### src/rtl/cd_tx_ctrl_if.sv
// cd_tx_ctrl_if: handshake bundle between the CSR block / serializer side
// (master) and the transmit scheduler (slave).
//   settings : full_duplex, arbitration, idle_wait_len, tx_permit_len, tx_pre_len
//   line     : bit_tick, rxd in; drive_en, drive_val out
//   CSR      : tx_ram_switch, tx_abort, has_break in;
//              bus_idle, tx_pending, cd, tx_err, ack_break out
//   serializer: tx_done, tx_collision in; tx_page, tx_start, tx_stop out
interface cd_tx_ctrl_if;
  logic       bit_tick, rxd, full_duplex, arbitration;
  logic [7:0] idle_wait_len;
  logic [9:0] tx_permit_len;
  logic [1:0] tx_pre_len;
  logic       tx_ram_switch, tx_abort, has_break, tx_done, tx_collision;
  logic       bus_idle, tx_pending, tx_page, tx_start, tx_stop;
  logic       drive_en, drive_val, cd, tx_err, ack_break;

  modport master (
    output bit_tick, rxd, full_duplex, arbitration, idle_wait_len,
           tx_permit_len, tx_pre_len, tx_ram_switch, tx_abort, has_break,
           tx_done, tx_collision,
    input  bus_idle, tx_pending, tx_page, tx_start, tx_stop, drive_en,
           drive_val, cd, tx_err, ack_break
  );

  modport slave (
    input  bit_tick, rxd, full_duplex, arbitration, idle_wait_len,
           tx_permit_len, tx_pre_len, tx_ram_switch, tx_abort, has_break,
           tx_done, tx_collision,
    output bus_idle, tx_pending, tx_page, tx_start, tx_stop, drive_en,
           drive_val, cd, tx_err, ack_break
  );
endinterface

### src/rtl/cd_tx_ctrl.sv
// cd_tx_ctrl: CDBUS transmit scheduler. Tracks bus idle time in bit periods,
// manages the two-page TX handover and sequences break / preamble / frame.
// Ports: clk, reset (sync, active-high), bus (cd_tx_ctrl_if.slave).
// All outputs are registered; event outputs are single-cycle pulses.
module cd_tx_ctrl #(
  parameter int BRK_BITS = 12
) (
  input logic         clk,
  input logic         reset,
  cd_tx_ctrl_if.slave bus
);
  localparam int BW = $clog2(BRK_BITS + 1);
  localparam logic [BW-1:0] BRK_LAST = BW'(BRK_BITS - 1);

  typedef enum logic [2:0] {
    S_IDLE, S_WAIT_PERMIT, S_PREAMBLE, S_SEND, S_BREAK
  } state_t;

  state_t        state;
  logic [9:0]    idle_cnt, idle_cnt_nxt;
  logic          permit_ok, write_page, done_now;
  logic [1:0]    pre_cnt;
  logic [BW-1:0] brk_cnt;

  // Next idle count; the registered compares use it so that bus_idle and
  // permit drop the cycle after rxd goes low (no stale permit after a
  // collision).
  always_comb begin
    idle_cnt_nxt = idle_cnt;
    if (!bus.rxd)
      idle_cnt_nxt = '0;
    else if (bus.bit_tick && idle_cnt != 10'd1023)
      idle_cnt_nxt = idle_cnt + 10'd1;
  end

  // A finishing frame frees the pending slot in the same cycle, so a
  // coincident page switch is accepted.
  assign done_now = (state == S_SEND) && bus.tx_done;

  always_ff @(posedge clk) begin
    if (reset) begin
      state          <= S_IDLE;
      idle_cnt       <= '0;
      permit_ok      <= 1'b0;
      write_page     <= 1'b0;
      pre_cnt        <= '0;
      brk_cnt        <= '0;
      bus.bus_idle   <= 1'b0;
      bus.tx_pending <= 1'b0;
      bus.tx_page    <= 1'b0;
      bus.tx_start   <= 1'b0;
      bus.tx_stop    <= 1'b0;
      bus.drive_en   <= 1'b0;
      bus.drive_val  <= 1'b0;
      bus.cd         <= 1'b0;
      bus.tx_err     <= 1'b0;
      bus.ack_break  <= 1'b0;
    end else begin
      idle_cnt      <= idle_cnt_nxt;
      bus.bus_idle  <= (idle_cnt_nxt >= {2'b00, bus.idle_wait_len});
      permit_ok     <= (idle_cnt_nxt >= bus.tx_permit_len);
      bus.tx_start  <= 1'b0;
      bus.tx_stop   <= 1'b0;
      bus.cd        <= 1'b0;
      bus.tx_err    <= 1'b0;
      bus.ack_break <= 1'b0;

      case (state)
        S_IDLE: begin
          // has_break is still high while ack_break is out; don't re-enter.
          if (bus.has_break && !bus.ack_break && (bus.bus_idle || bus.full_duplex)) begin
            state         <= S_BREAK;
            brk_cnt       <= '0;
            bus.drive_en  <= 1'b1;
            bus.drive_val <= 1'b0;
          end else if (bus.tx_pending) begin
            state <= S_WAIT_PERMIT;
          end
        end
        S_WAIT_PERMIT: begin
          if (bus.tx_abort) begin
            state          <= S_IDLE;
            bus.tx_pending <= 1'b0;
          end else if (bus.full_duplex || permit_ok) begin
            if (bus.tx_pre_len != 2'd0) begin
              state         <= S_PREAMBLE;
              pre_cnt       <= '0;
              bus.drive_en  <= 1'b1;
              bus.drive_val <= 1'b1;
            end else begin
              state        <= S_SEND;
              bus.tx_start <= 1'b1;
            end
          end
        end
        S_PREAMBLE: begin
          if (bus.tx_abort) begin
            state          <= S_IDLE;
            bus.tx_pending <= 1'b0;
            bus.drive_en   <= 1'b0;
            bus.drive_val  <= 1'b0;
          end else if (bus.bit_tick) begin
            if ({1'b0, pre_cnt} + 3'd1 == {1'b0, bus.tx_pre_len}) begin
              state         <= S_SEND;
              bus.tx_start  <= 1'b1;
              bus.drive_en  <= 1'b0;
              bus.drive_val <= 1'b0;
            end else begin
              pre_cnt <= pre_cnt + 2'd1;
            end
          end
        end
        S_SEND: begin
          if (bus.tx_done) begin
            state          <= S_IDLE;
            bus.tx_pending <= 1'b0;
          end else if (bus.tx_abort) begin
            state          <= S_IDLE;
            bus.tx_pending <= 1'b0;
            bus.tx_stop    <= 1'b1;
          end else if (bus.tx_collision && !bus.full_duplex) begin
            bus.tx_stop <= 1'b1;
            bus.cd      <= 1'b1;
            if (bus.arbitration) begin
              state <= S_WAIT_PERMIT;      // lost arbitration: retry same page
            end else begin
              state          <= S_IDLE;
              bus.tx_err     <= 1'b1;
              bus.tx_pending <= 1'b0;
            end
          end
        end
        S_BREAK: begin
          if (bus.bit_tick) begin
            if (brk_cnt == BRK_LAST) begin
              state         <= S_IDLE;
              bus.ack_break <= 1'b1;
              bus.drive_en  <= 1'b0;
            end else begin
              brk_cnt <= brk_cnt + BW'(1);
            end
          end
        end
        default: state <= S_IDLE;
      endcase

      // Page handover; placed last so it overrides a same-cycle clear.
      if (bus.tx_ram_switch && (!bus.tx_pending || done_now)) begin
        bus.tx_pending <= 1'b1;
        bus.tx_page    <= write_page;
        write_page     <= ~write_page;
      end
    end
  end
endmodule

### src/flat_wrapper.sv
// flat-port wrapper written by rule: the top's interface ports become plain ports
module cd_tx_ctrl_flat 
#(
  parameter int BRK_BITS = 12
)
  (clk, reset, bus_bit_tick, bus_rxd, bus_full_duplex, bus_arbitration, bus_idle_wait_len, bus_tx_permit_len, bus_tx_pre_len, bus_tx_ram_switch, bus_tx_abort, bus_has_break, bus_tx_done, bus_tx_collision, bus_bus_idle, bus_tx_pending, bus_tx_page, bus_tx_start, bus_tx_stop, bus_drive_en, bus_drive_val, bus_cd, bus_tx_err, bus_ack_break);
  cd_tx_ctrl_if bus_i ();
  input logic clk;
  input logic reset;
  input wire logic [$bits(bus_i.bit_tick)-1:0] bus_bit_tick;
  input wire logic [$bits(bus_i.rxd)-1:0] bus_rxd;
  input wire logic [$bits(bus_i.full_duplex)-1:0] bus_full_duplex;
  input wire logic [$bits(bus_i.arbitration)-1:0] bus_arbitration;
  input wire logic [$bits(bus_i.idle_wait_len)-1:0] bus_idle_wait_len;
  input wire logic [$bits(bus_i.tx_permit_len)-1:0] bus_tx_permit_len;
  input wire logic [$bits(bus_i.tx_pre_len)-1:0] bus_tx_pre_len;
  input wire logic [$bits(bus_i.tx_ram_switch)-1:0] bus_tx_ram_switch;
  input wire logic [$bits(bus_i.tx_abort)-1:0] bus_tx_abort;
  input wire logic [$bits(bus_i.has_break)-1:0] bus_has_break;
  input wire logic [$bits(bus_i.tx_done)-1:0] bus_tx_done;
  input wire logic [$bits(bus_i.tx_collision)-1:0] bus_tx_collision;
  output wire logic [$bits(bus_i.bus_idle)-1:0] bus_bus_idle;
  output wire logic [$bits(bus_i.tx_pending)-1:0] bus_tx_pending;
  output wire logic [$bits(bus_i.tx_page)-1:0] bus_tx_page;
  output wire logic [$bits(bus_i.tx_start)-1:0] bus_tx_start;
  output wire logic [$bits(bus_i.tx_stop)-1:0] bus_tx_stop;
  output wire logic [$bits(bus_i.drive_en)-1:0] bus_drive_en;
  output wire logic [$bits(bus_i.drive_val)-1:0] bus_drive_val;
  output wire logic [$bits(bus_i.cd)-1:0] bus_cd;
  output wire logic [$bits(bus_i.tx_err)-1:0] bus_tx_err;
  output wire logic [$bits(bus_i.ack_break)-1:0] bus_ack_break;
  assign bus_i.bit_tick = bus_bit_tick;
  assign bus_i.rxd = bus_rxd;
  assign bus_i.full_duplex = bus_full_duplex;
  assign bus_i.arbitration = bus_arbitration;
  assign bus_i.idle_wait_len = bus_idle_wait_len;
  assign bus_i.tx_permit_len = bus_tx_permit_len;
  assign bus_i.tx_pre_len = bus_tx_pre_len;
  assign bus_i.tx_ram_switch = bus_tx_ram_switch;
  assign bus_i.tx_abort = bus_tx_abort;
  assign bus_i.has_break = bus_has_break;
  assign bus_i.tx_done = bus_tx_done;
  assign bus_i.tx_collision = bus_tx_collision;
  assign bus_bus_idle = bus_i.bus_idle;
  assign bus_tx_pending = bus_i.tx_pending;
  assign bus_tx_page = bus_i.tx_page;
  assign bus_tx_start = bus_i.tx_start;
  assign bus_tx_stop = bus_i.tx_stop;
  assign bus_drive_en = bus_i.drive_en;
  assign bus_drive_val = bus_i.drive_val;
  assign bus_cd = bus_i.cd;
  assign bus_tx_err = bus_i.tx_err;
  assign bus_ack_break = bus_i.ack_break;
  cd_tx_ctrl #(.BRK_BITS(BRK_BITS)) u_core (.clk(clk), .reset(reset), .bus(bus_i));
endmodule
### config.mk
export PLATFORM = ihp-sg13g2
export DESIGN_NAME = cd_tx_ctrl_flat
export DESIGN_NICKNAME = d
export VERILOG_FILES = /design/src/rtl/cd_tx_ctrl_if.sv /design/src/rtl/cd_tx_ctrl.sv /design/src/flat_wrapper.sv
export SDC_FILE = /design/constraint.sdc
export NUM_CORES = 1
export LEC_CHECK = 0
export BUFFER_PORTS_ARGS = -buffer_cell sg13g2_buf_2
export CAP_MARGIN = 20
export CORE_UTILIZATION = 52
export CTS_CLUSTER_SIZE = 5
export DETAILED_ROUTE_END_ITERATION = 10
export GPL_TIMING_DRIVEN = 0
export PLACE_DENSITY = 0.78
export SLEW_MARGIN = 10
export SYNTH_ARGS = -nofsm -noshare
export SYNTH_HDL_FRONTEND = slang
export SYNTH_SLANG_ARGS = --single-unit
### constraint.sdc
create_clock -name clk -period 1.3 [get_ports clk]
set_clock_uncertainty 0.05 [all_clocks]
set_input_delay 0 -clock clk [delete_from_list [all_inputs] [get_ports clk]]
set_output_delay 0 -clock clk [all_outputs]
set_load 0.02 [all_outputs]
==> flow_metrics.env, run 1 <==
export IMPL_p_leak_nw=148
export IMPL_synth_seq_cells=31
export IMPL_synth_warnings=1
export IMPL_cts_buffers=9
export IMPL_ios=41
export IMPL_tightest_slew_ps=265
export IMPL_relSlewSlack=0.894
export IMPL_rows=22
export IMPL_p_comb_frac=0.157
export IMPL_start_util=0.541
export IMPL_syn_area_mm2=0.00386
export IMPL_crit_type="flip-flop to flip-flop"
export IMPL_syn_inst=283
export IMPL_path_max_fanout=5
export IMPL_synth_flop_cell="dfrbpq_1"
export IMPL_hold_path_class="input port to flip-flop"
export IMPL_diodes=0
export IMPL_final_cell_mix="buf_1, buf_2, nor2_1"
export IMPL_cts_sinks=31
export IMPL_chipWidth_um=121
export IMPL_grtUsageTotal=0.0846
export IMPL_hold_viol_final=0
export IMPL_power_internal_mw=1.81
export IMPL_route_top_layer_used="Metal4"
export IMPL_drtIter0Drc=151
export IMPL_wirelength_um=9390
export IMPL_core_mm2=0.00715
export IMPL_port_buffers=39
export IMPL_report_final_setup_viol=4
export IMPL_startpoint_type="flip-flop"
export IMPL_crit_arrival_ps=1710
export IMPL_pre_cts_ws_ps=-387
export IMPL_clk_latency_ps=230
export IMPL_p_switching_mw=0.477
export IMPL_drt_metal2_wl_um=5050
export IMPL_drc=0
export IMPL_place_gp_congestion=0.524
export IMPL_cts_buffer_depth=2
export IMPL_timing_hold_ws_ps=19.7
export IMPL_via_count=2515
export IMPL_dieArea_mm2=0.0147
export IMPL_metal3_length_um=3660
export IMPL_metal4_length_um=680
export IMPL_synth_seq_area_share=0.393
export IMPL_drive_gt1_frac=0.198
export IMPL_power_density_mw_per_mm2=430
export IMPL_status="finished, violations left"
export IMPL_htreeDepth=3
export IMPL_clkPwrFrac=0.249
export IMPL_final_nets=461
export IMPL_synth_distinct_cells=28
export IMPL_end_kind="flip-flop"
export IMPL_drv_fanout=0
export IMPL_vias_per_cell=5.78
export IMPL_ant_nets=0
export IMPL_path_clk_slew_ps=40
export IMPL_die_h_um=121
export IMPL_cts_root_buf="buf_4"
export IMPL_min_period_ps=1650
export IMPL_n_tap_cell=0
export IMPL_ir_drop_mv=5.21
export IMPL_area_delta_synth_final_pct=37.9
export IMPL_post_route_period_util=1.27
export IMPL_crit_required_ps=1360
export IMPL_violations="negative setup slack"
export IMPL_antenna_found_initial=0
export IMPL_cap_viol_max_count=0
export IMPL_final_common_cell="buf_1"
export IMPL_pwr_share_seq=0.595
export IMPL_cts_tree="done"
export IMPL_dpl_hpwl_um=6080
export IMPL_swShare=0.208
export IMPL_first_global_vias=2282
export IMPL_setup_ws_ps=-349
export IMPL_fmax_mhz=606
export IMPL_grt_ovfl_total=0
export IMPL_avgSynthCellArea_um2=13.7
export IMPL_drt_wirelength_per_cell_um=21.6
export IMPL_finalMaxSlewViolations=0
export IMPL_rsz0062_at_grt="true"
export IMPL_grt_max_degree=9
export IMPL_grt_pass1_wl_um=13800
export IMPL_firstDrtPassIters=4
-- worst max-delay path, stage by stage (launching register included) --
cell and delay, ps:
dfrbpq_2 210, buf_1 90, nand4_1 200, nor2_2 150, buf_1 110, and2_2 130, a21o_1 170, nor2_1 60
nand2b_1 110, nor4_2 140, o21ai_1 100
-- Yosys cell counts, types with 3 or more instances --
master    number  area, um^2
a21o_1         9         114
a21oi_1       19         172
a221oi_1       5        72.6
a22oi_1       12         130
and2_1        10        90.7
and3_1         5        63.5
and4_1         3        43.5
buf_1          9        65.3
dfrbpq_1      31        1520
inv_1         19         103
mux2_1         4        72.6
nand2_1       15         109
nand2b_1      13         118
nand3_1        7        63.5
nand3b_1       4        50.8
nand4_1        8        87.1
nor2_1        37         269
nor2b_1        9        81.6
nor3_1        13         118
nor4_1         4        43.5
o21ai_1       29         263
or2_1          9        81.6
-- power by group through the flow --
| stage | sequential (mW) | combinational, mW | clock (mW) |
|---|---|---|---|
| detailed placement | 1.37 | 0.306 | 0 |
| CTS | 1.36 | 0.330 | 0.570 |
| finish | 1.36 | 0.359 | 0.569 |
| floorplan | 1.38 | 0.195 | 0 |
| global placement | 1.37 | 0.293 | 0 |
| global route | 1.36 | 0.396 | 0.618 |
-- metrics by stage --
stage | area (um^2) | TNS (ps) | power [mW] | cells | util
finish | 5330 | -1010 | 2.29 | 435 | 0.746
global route | 5330 | -1800 | 2.38 | 435 | 0.746
CTS | 5080 | -484 | 2.26 | 410 | 0.711
detailed placement | 4510 | -1390 | 1.68 | 361 | 0.631
global placement | 4440 | -986 | 1.66 | 352 | 0.622
floorplan | 4090 | -27.2 | 1.57 | 313 | -
-- registers in the layout, summed over array words and instances (netlist names), 2 cells and up --
register         count
u_core.pre_cnt       2
u_core.idle_cnt     10
u_core.state         3
u_core.brk_cnt       4
-- worst paths after layout --
kind / cells after the start / end / slack (ps) / start
hold reg to reg: 2 / u_core.bus.drive_val / 250 / u_core.bus.drive_val
hold / removal: 4 / u_core.permit_ok / 20 / bus_tx_permit_len[5]
setup reg to reg: 10 / u_core.permit_ok / -350 / u_core.idle_cnt[2]
setup / recovery: 10 / u_core.permit_ok / -350 / u_core.idle_cnt[2]
-- layout make-up --
type / count / area [um^2]
Multi-Input combinational cell: 221 / 2200
Fill cell: 321 / 1820
Clock buffer: 15 / 174
Sequential cell: 31 / 1540
Clock inverter: 1 / 5.44
Inverter: 19 / 103
Timing Repair Buffer: 108 / 992
Tie cell: 31 / 225
Buffer: 9 / 83.5
-- kinds of logic (layout without fill, tap and decap cells) --
group                  count (synthesis)  count (layout)  share of synthesized area
other                                  1              31                    0.00188
flip-flops                            31              31                      0.393
XOR/XNOR                               2               2                    0.00751
AO/OA/AOI/OAI                         74              74                      0.195
buffers and inverters                 30             152                     0.0559
multiplexers                           4               4                     0.0188
AND/OR/NAND/NOR                      141             141                      0.328
-- repair_timing --
action / in CTS / in global routing
endpoints found under the setup margin: 7 / 17
setup buffers: 22 / 29
gates resized for setup: 16 / 15
hold buffers: 13 / 0
endpoints found under the hold margin: 8 / 0
pin swaps: 16 / 27
-- per-layer routing --
layer,track usage,vias up
Metal2,0.226,1104
Metal1,-,1283
Metal4,0.00129,0
Metal3,0.124,128
Metal5,0,-
No activity file was read; power rests on OpenSTA's default activity.
==> run 2, diff against run 1 <==
- PLACE_DENSITY: 0.78 -> 0.75
==> run 2 against run 1 <==
Net effect:
- the run still ends with negative setup slack unresolved
- sequential share of layout area rose by 0.96 points
- global-route usage fell by 0.099 points
- largest cell class unchanged
- clock power fell by 1%
- largest power group unchanged
- hold slack got worse by 17 ps
- die area did not move
- register-to-register slack improved by 110 ps
- critical endpoint is now u_core.bus.bus_idle
==> flow_metrics.env, run 2 (synthesis gave the netlist of run 1 again) <==
export IMPL_seqCellArea_mm2=0.00154
export IMPL_end_kind="flip-flop"
export IMPL_min_period_ps=1540
export IMPL_fmax_mhz=650
export IMPL_dieArea_mm2=0.0147
export IMPL_wirelength_um=9010
export IMPL_post_dp_cell_area_mm2=0.00451
export IMPL_metal3_length_um=3750
export IMPL_busiest_layer="Metal2"
export IMPL_antenna_found_initial=0
export IMPL_vias_per_cell=5.83
export IMPL_start_util=0.541
export IMPL_first_global_vias=2308
export IMPL_regMostFlops="u_core.idle_cnt"
export IMPL_via_count=2436
export IMPL_rsz0062_at_grt="true"
export IMPL_r2r_slack_ps=-240
export IMPL_gr_usage_metal2=0.219
export IMPL_path_clk_slew_ps=40
export IMPL_p_leak_nw=151
export IMPL_n_tap_cell=0
export IMPL_metal4_length_um=514
export IMPL_tightest_slew_ps=234
export IMPL_setup_ws_ps=-237
export IMPL_clk_latency_ps=220
export IMPL_chipWidth_um=121
export IMPL_reg_top3="u_core.idle_cnt x10, u_core.brk_cnt x4, u_core.state x3"
export IMPL_final_area_mm2=0.00516
export IMPL_post_route_util=0.723
export IMPL_finalMaxSlewViolations=0
export IMPL_hold_viol_final=0
export IMPL_drc=0
export IMPL_crit_type="flip-flop to flip-flop"
export IMPL_cap_viol_max_count=0
export IMPL_crit_arrival_ps=1590
export IMPL_drtIter0Drc=161
export IMPL_htreeDepth=3
export IMPL_final_cell_mix="buf_2, buf_1, nor2_1"
export IMPL_relSlewSlack=0.907
export IMPL_drt_wirelength_per_cell_um=21.5
export IMPL_drive_gt1_frac=0.208
export IMPL_report_final_setup_viol=2
export IMPL_place_gp_congestion=0.489
export IMPL_cts_buffers=9
export IMPL_grt_pass1_wl_um=13900
export IMPL_cts_buffer_depth=2
export IMPL_cts_tree="done"
export IMPL_pre_cts_ws_ps=-448
export IMPL_core_mm2=0.00715
export IMPL_cts_root_buf="buf_4"
export IMPL_grt_use_metal3=0.125
export IMPL_final_nets=444
export IMPL_grt_ovfl_total=0
export IMPL_drv_fanout=0
export IMPL_dpl_hpwl_um=6250
export IMPL_power_density_mw_per_mm2=442
export IMPL_path_max_fanout=5
export IMPL_fillCellCount=357
export IMPL_status="finished, violations left"
export IMPL_finalSetupTns_ps=-441
export IMPL_ir_drop_mv=4.71
export IMPL_ant_nets=0
export IMPL_port_buffers=39
export IMPL_area_delta_synth_final_pct=33.6
export IMPL_grt_max_degree=9
export IMPL_cts_sinks=31
export IMPL_ios=41
export IMPL_violations="negative setup slack"
export IMPL_drt_metal2_wl_um=4750
export IMPL_largest_reg_flops=10
export IMPL_firstDrtPassIters=4
export IMPL_crit_required_ps=1350
export IMPL_die_h_um=121
export IMPL_startpoint_type="flip-flop"
export IMPL_grt_use_metal4=0.00129
export IMPL_grtUsageTotal=0.0836
export IMPL_final_common_cell="buf_2"
export IMPL_rows=22
export IMPL_hold_path_class="input port to flip-flop"
export IMPL_multiInputGateArea_mm2=0.00217
export IMPL_post_route_period_util=1.18
export IMPL_diodes=0
run 2: cell count changes in the layout (fill, tap and decap cells not counted), sizes merged:
cell | previous run | this run
dlygate4sd3 | 13 | 11
buf | 119 | 104
run 2: area by class of cell:
class | count | area share
Clock buffer | 15 | 0.0337
Timing Repair Buffer | 91 | 0.167
Buffer | 9 | 0.0162
Inverter | 19 | 0.0204
Sequential cell | 31 | 0.299
Clock inverter | 1 | 0.00105
Tie cell | 31 | 0.0436
Multi-Input combinational cell | 221 | 0.420
run 2: layer usage:
| layer | part of all wire | vias up |
|---|---|---|
| Metal2 | 0.53 | 1081 |
| Metal1 | - | 1247 |
| Metal4 | 0.057 | 0 |
| Metal5 | 0 | - |
| Metal3 | 0.42 | 108 |
run 2: final timing paths:
kind / depth (start not counted) / endpoint / startpoint
setup reg to reg: 9 / u_core.bus.bus_idle / u_core.idle_cnt[2]
setup / recovery: 9 / u_core.bus.bus_idle / u_core.idle_cnt[2]
hold reg to reg: 2 / u_core.bus.drive_val / u_core.bus.drive_val
hold / removal: 4 / u_core.permit_ok / bus_tx_permit_len[7]
run 2: through the flow:
step | cells | power (mW) | hold WS, ps
4_1_cts | 404 | 2.26 | 4.80
6_report | 418 | 2.28 | 3.11
3_5_place_dp | 361 | 1.68 | 84.1
2_1_floorplan | 313 | 1.57 | 2.78
5_1_grt | 418 | 2.37 | 19.4
3_3_place_gp | 352 | 1.67 | 81.9
run 2: power breakdown:
| part | internal [mW] | total (mW) | switching (mW) |
|---|---|---|---|
| Sequential | 1.34 | 1.37 | 0.0243 |
| Clock | 0.307 | 0.563 | 0.256 |
| Combinational | 0.162 | 0.354 | 0.192 |
| Total | 1.81 | 2.28 | 0.472 |
run 2: critical path: stages (launching register included):
cell and delay [ps]:
dfrbpq_2 210, nand4_1 130, buf_2 120, o21ai_1 100
nand4_1 190, and3_1 130, a221oi_1 100, o21ai_1 140
a221oi_1 160, or2_1 100
run 2: what timing repair did:
action | in CTS | in global routing
gates resized for setup | 15 | 18
hold buffers | 11 | 0
hold endpoints to repair | 7 | 0
setup endpoints to repair | 7 | 15
setup buffers | 18 | 16
pin swaps | 19 | 21
==> run 3, diff against run 2 <==
- CORE_ASPECT_RATIO: default -> 0.6
==> run 3 against run 2 <==
Net effect:
- the flow still finishes with violations (negative setup slack)
- clock-buffer cell count unchanged
- maximum frequency down 4.9%
- design area grew 2.4%
- total power about the same
- global-route usage grew 0.36 points
- via count rose by 1.0%
- first-iteration DRC count decreased by 35%
- critical path type unchanged
- critical endpoint unchanged
- largest power group unchanged
==> flow_metrics.env, run 3 (synthesis gave the netlist of run 1 again) <==
export IMPL_cap_viol_max_count=0
export IMPL_metal4_length_um=310
export IMPL_regMostFlops="u_core.idle_cnt"
export IMPL_chipWidth_um=146
export IMPL_crit_required_ps=1360
export IMPL_grtUsageTotal=0.0871
export IMPL_seqCellArea_mm2=0.00154
export IMPL_tightest_slew_ps=259
export IMPL_first_global_vias=2379
export IMPL_core_mm2=0.00713
export IMPL_pre_cts_ws_ps=-404
export IMPL_holdPathStages=4
export IMPL_fillCellCount=351
export IMPL_path_max_fanout=6
export IMPL_crit_family="simple AND/OR/NAND/NOR gates"
export IMPL_port_buffers=39
export IMPL_rsz0062_at_grt="true"
export IMPL_startpoint_type="flip-flop"
export IMPL_post_route_util=0.742
export IMPL_reg2reg_depth=10
export IMPL_drt_metal2_wl_um=4600
export IMPL_diodes=0
export IMPL_finalMaxSlewViolations=0
export IMPL_status="finished, violations left"
export IMPL_drc=0
export IMPL_grt_pass1_wl_um=15000
export IMPL_end_kind="flip-flop"
export IMPL_final_common_cell="buf_1"
export IMPL_vias_per_cell=5.78
export IMPL_drt_wirelength_per_cell_um=22.6
export IMPL_min_period_ps=1620
export IMPL_hold_path_end="u_core.permit_ok"
export IMPL_cpPeakStageDelay_ps=230
export IMPL_start_util=0.542
export IMPL_crit_path_frequent_cell="o21ai_1"
export IMPL_r2r_start="u_core.idle_cnt[0]"
export IMPL_post_dp_cell_area_mm2=0.00451
export IMPL_place_gp_congestion=0.497
export IMPL_firstDrtPassIters=4
export IMPL_htreeDepth=3
export IMPL_slowest_stage="and4_1"
export IMPL_route_top_layer_used="Metal5"
export IMPL_largest_reg_flops=10
export IMPL_cts_buffer_depth=2
export IMPL_grt_ovfl_total=0
export IMPL_power_density_mw_per_mm2=432
export IMPL_relSlewSlack=0.897
export IMPL_hold_path_class="input port to flip-flop"
export IMPL_drtIter0Drc=105
export IMPL_die_h_um=102
export IMPL_dpl_hpwl_um=6760
export IMPL_setup_ws_ps=-316
export IMPL_rows=17
export IMPL_p_leak_nw=142
export IMPL_crit_type="flip-flop to flip-flop"
export IMPL_rr_endpoint="u_core.bus.bus_idle"
export IMPL_stdcell_count=426
export IMPL_timing_hold_ws_ps=5.03
export IMPL_drv_fanout=0
export IMPL_p_total_mw=2.28
export IMPL_cts_tree="done"
export IMPL_area_delta_synth_final_pct=36.9
export IMPL_n_tap_cell=0
export IMPL_grt_max_degree=9
export IMPL_clk_latency_ps=230
export IMPL_fmax_mhz=619
export IMPL_report_final_setup_viol=7
export IMPL_post_route_period_util=1.24
export IMPL_cts_sinks=31
export IMPL_path_clk_slew_ps=40
export IMPL_final_area_mm2=0.00529
export IMPL_hold_viol_final=0
export IMPL_min_from="bus_tx_permit_len[7]"
export IMPL_multiInputGateArea_mm2=0.00221
export IMPL_metal3_length_um=4680
export IMPL_via_count=2461
export IMPL_dp_cells=361
export IMPL_ios=41
export IMPL_final_nets=452
export IMPL_dieArea_mm2=0.0149
export IMPL_ant_nets=0
export IMPL_reg_top3="u_core.idle_cnt x10, u_core.brk_cnt x4, u_core.state x3"
export IMPL_crit_chain="buf_8 > buf_1 > and4_1 > nand4_1 > nand3b_1 > and3_1 > o21ai_1 > o21ai_1 > a221oi_1 > or2_1"
export IMPL_r2r_slack_ps=-320
export IMPL_ir_drop_mv=6.71
export IMPL_cts_buffers=9
export IMPL_finalSetupTns_ps=-726
export IMPL_antenna_found_initial=0
export IMPL_cts_root_buf="buf_4"
export IMPL_drive_gt1_frac=0.223
export IMPL_crit_arrival_ps=1680
export IMPL_cp_num_buf_inv=2
export IMPL_wirelength_um=9610
export IMPL_final_cell_mix="buf_1, buf_2, nor2_1"
export IMPL_violations="negative setup slack"
-- run 3: changes by cell type in the layout (fill, tap and decap cells not counted), sizes merged --
cell         before  now
buf             104  117
dlygate4sd3      11    6
-- run 3: layer usage --
layer	vias to the layer above	GRT usage
Metal1	1270	-
Metal2	1111	0.200
Metal3	78	0.154
Metal4	2	0
Metal5	-	0
-- run 3: worst register-to-register path: stages (launching register included) --
cell,delay (ps)
dfrbpq_2,200
buf_8,70
buf_1,90
and4_1,230
nand4_1,170
nand3b_1,170
and3_1,160
o21ai_1,60
o21ai_1,130
a221oi_1,70
or2_1,120
-- run 3: area by class of cell --
class,instances,share of cell area
multi-input combinational,221,0.418
tie,31,0.0425
clock inverter,1,0.00103
buffer,9,0.0165
inverter,19,0.0196
clock buffer,15,0.0329
sequential,31,0.291
timing repair buffer,99,0.178
-- run 3: report_power, final --
part	switching, mW	internal [mW]
Sequential	0.0236	1.34
Clock	0.246	0.307
Combinational	0.201	0.166
Total	0.470	1.81
-- run 3: worst max-delay path by stage --
stage | from | to | slack [ps] | cells after the start
global route | u_core.idle_cnt[3] | u_core.bus.bus_idle | -460 | 10
detailed placement | u_core.idle_cnt[4] | u_core.bus.bus_idle | -400 | 10
global placement | u_core.idle_cnt[2] | u_core.bus.bus_idle | -340 | 8
floorplan | u_core.idle_cnt[4] | u_core.bus.bus_idle | -30 | 9
CTS | u_core.idle_cnt[9] | u_core.bus.bus_idle | -320 | 9
finish | u_core.idle_cnt[0] | u_core.bus.bus_idle | -320 | 10
-- run 3: repair_timing --
action,CTS,global route
hold endpoints to repair,5,0
setup endpoints to repair,8,17
pin swaps,19,28
hold buffers,6,0
setup buffers,25,24
resized for setup,19,26
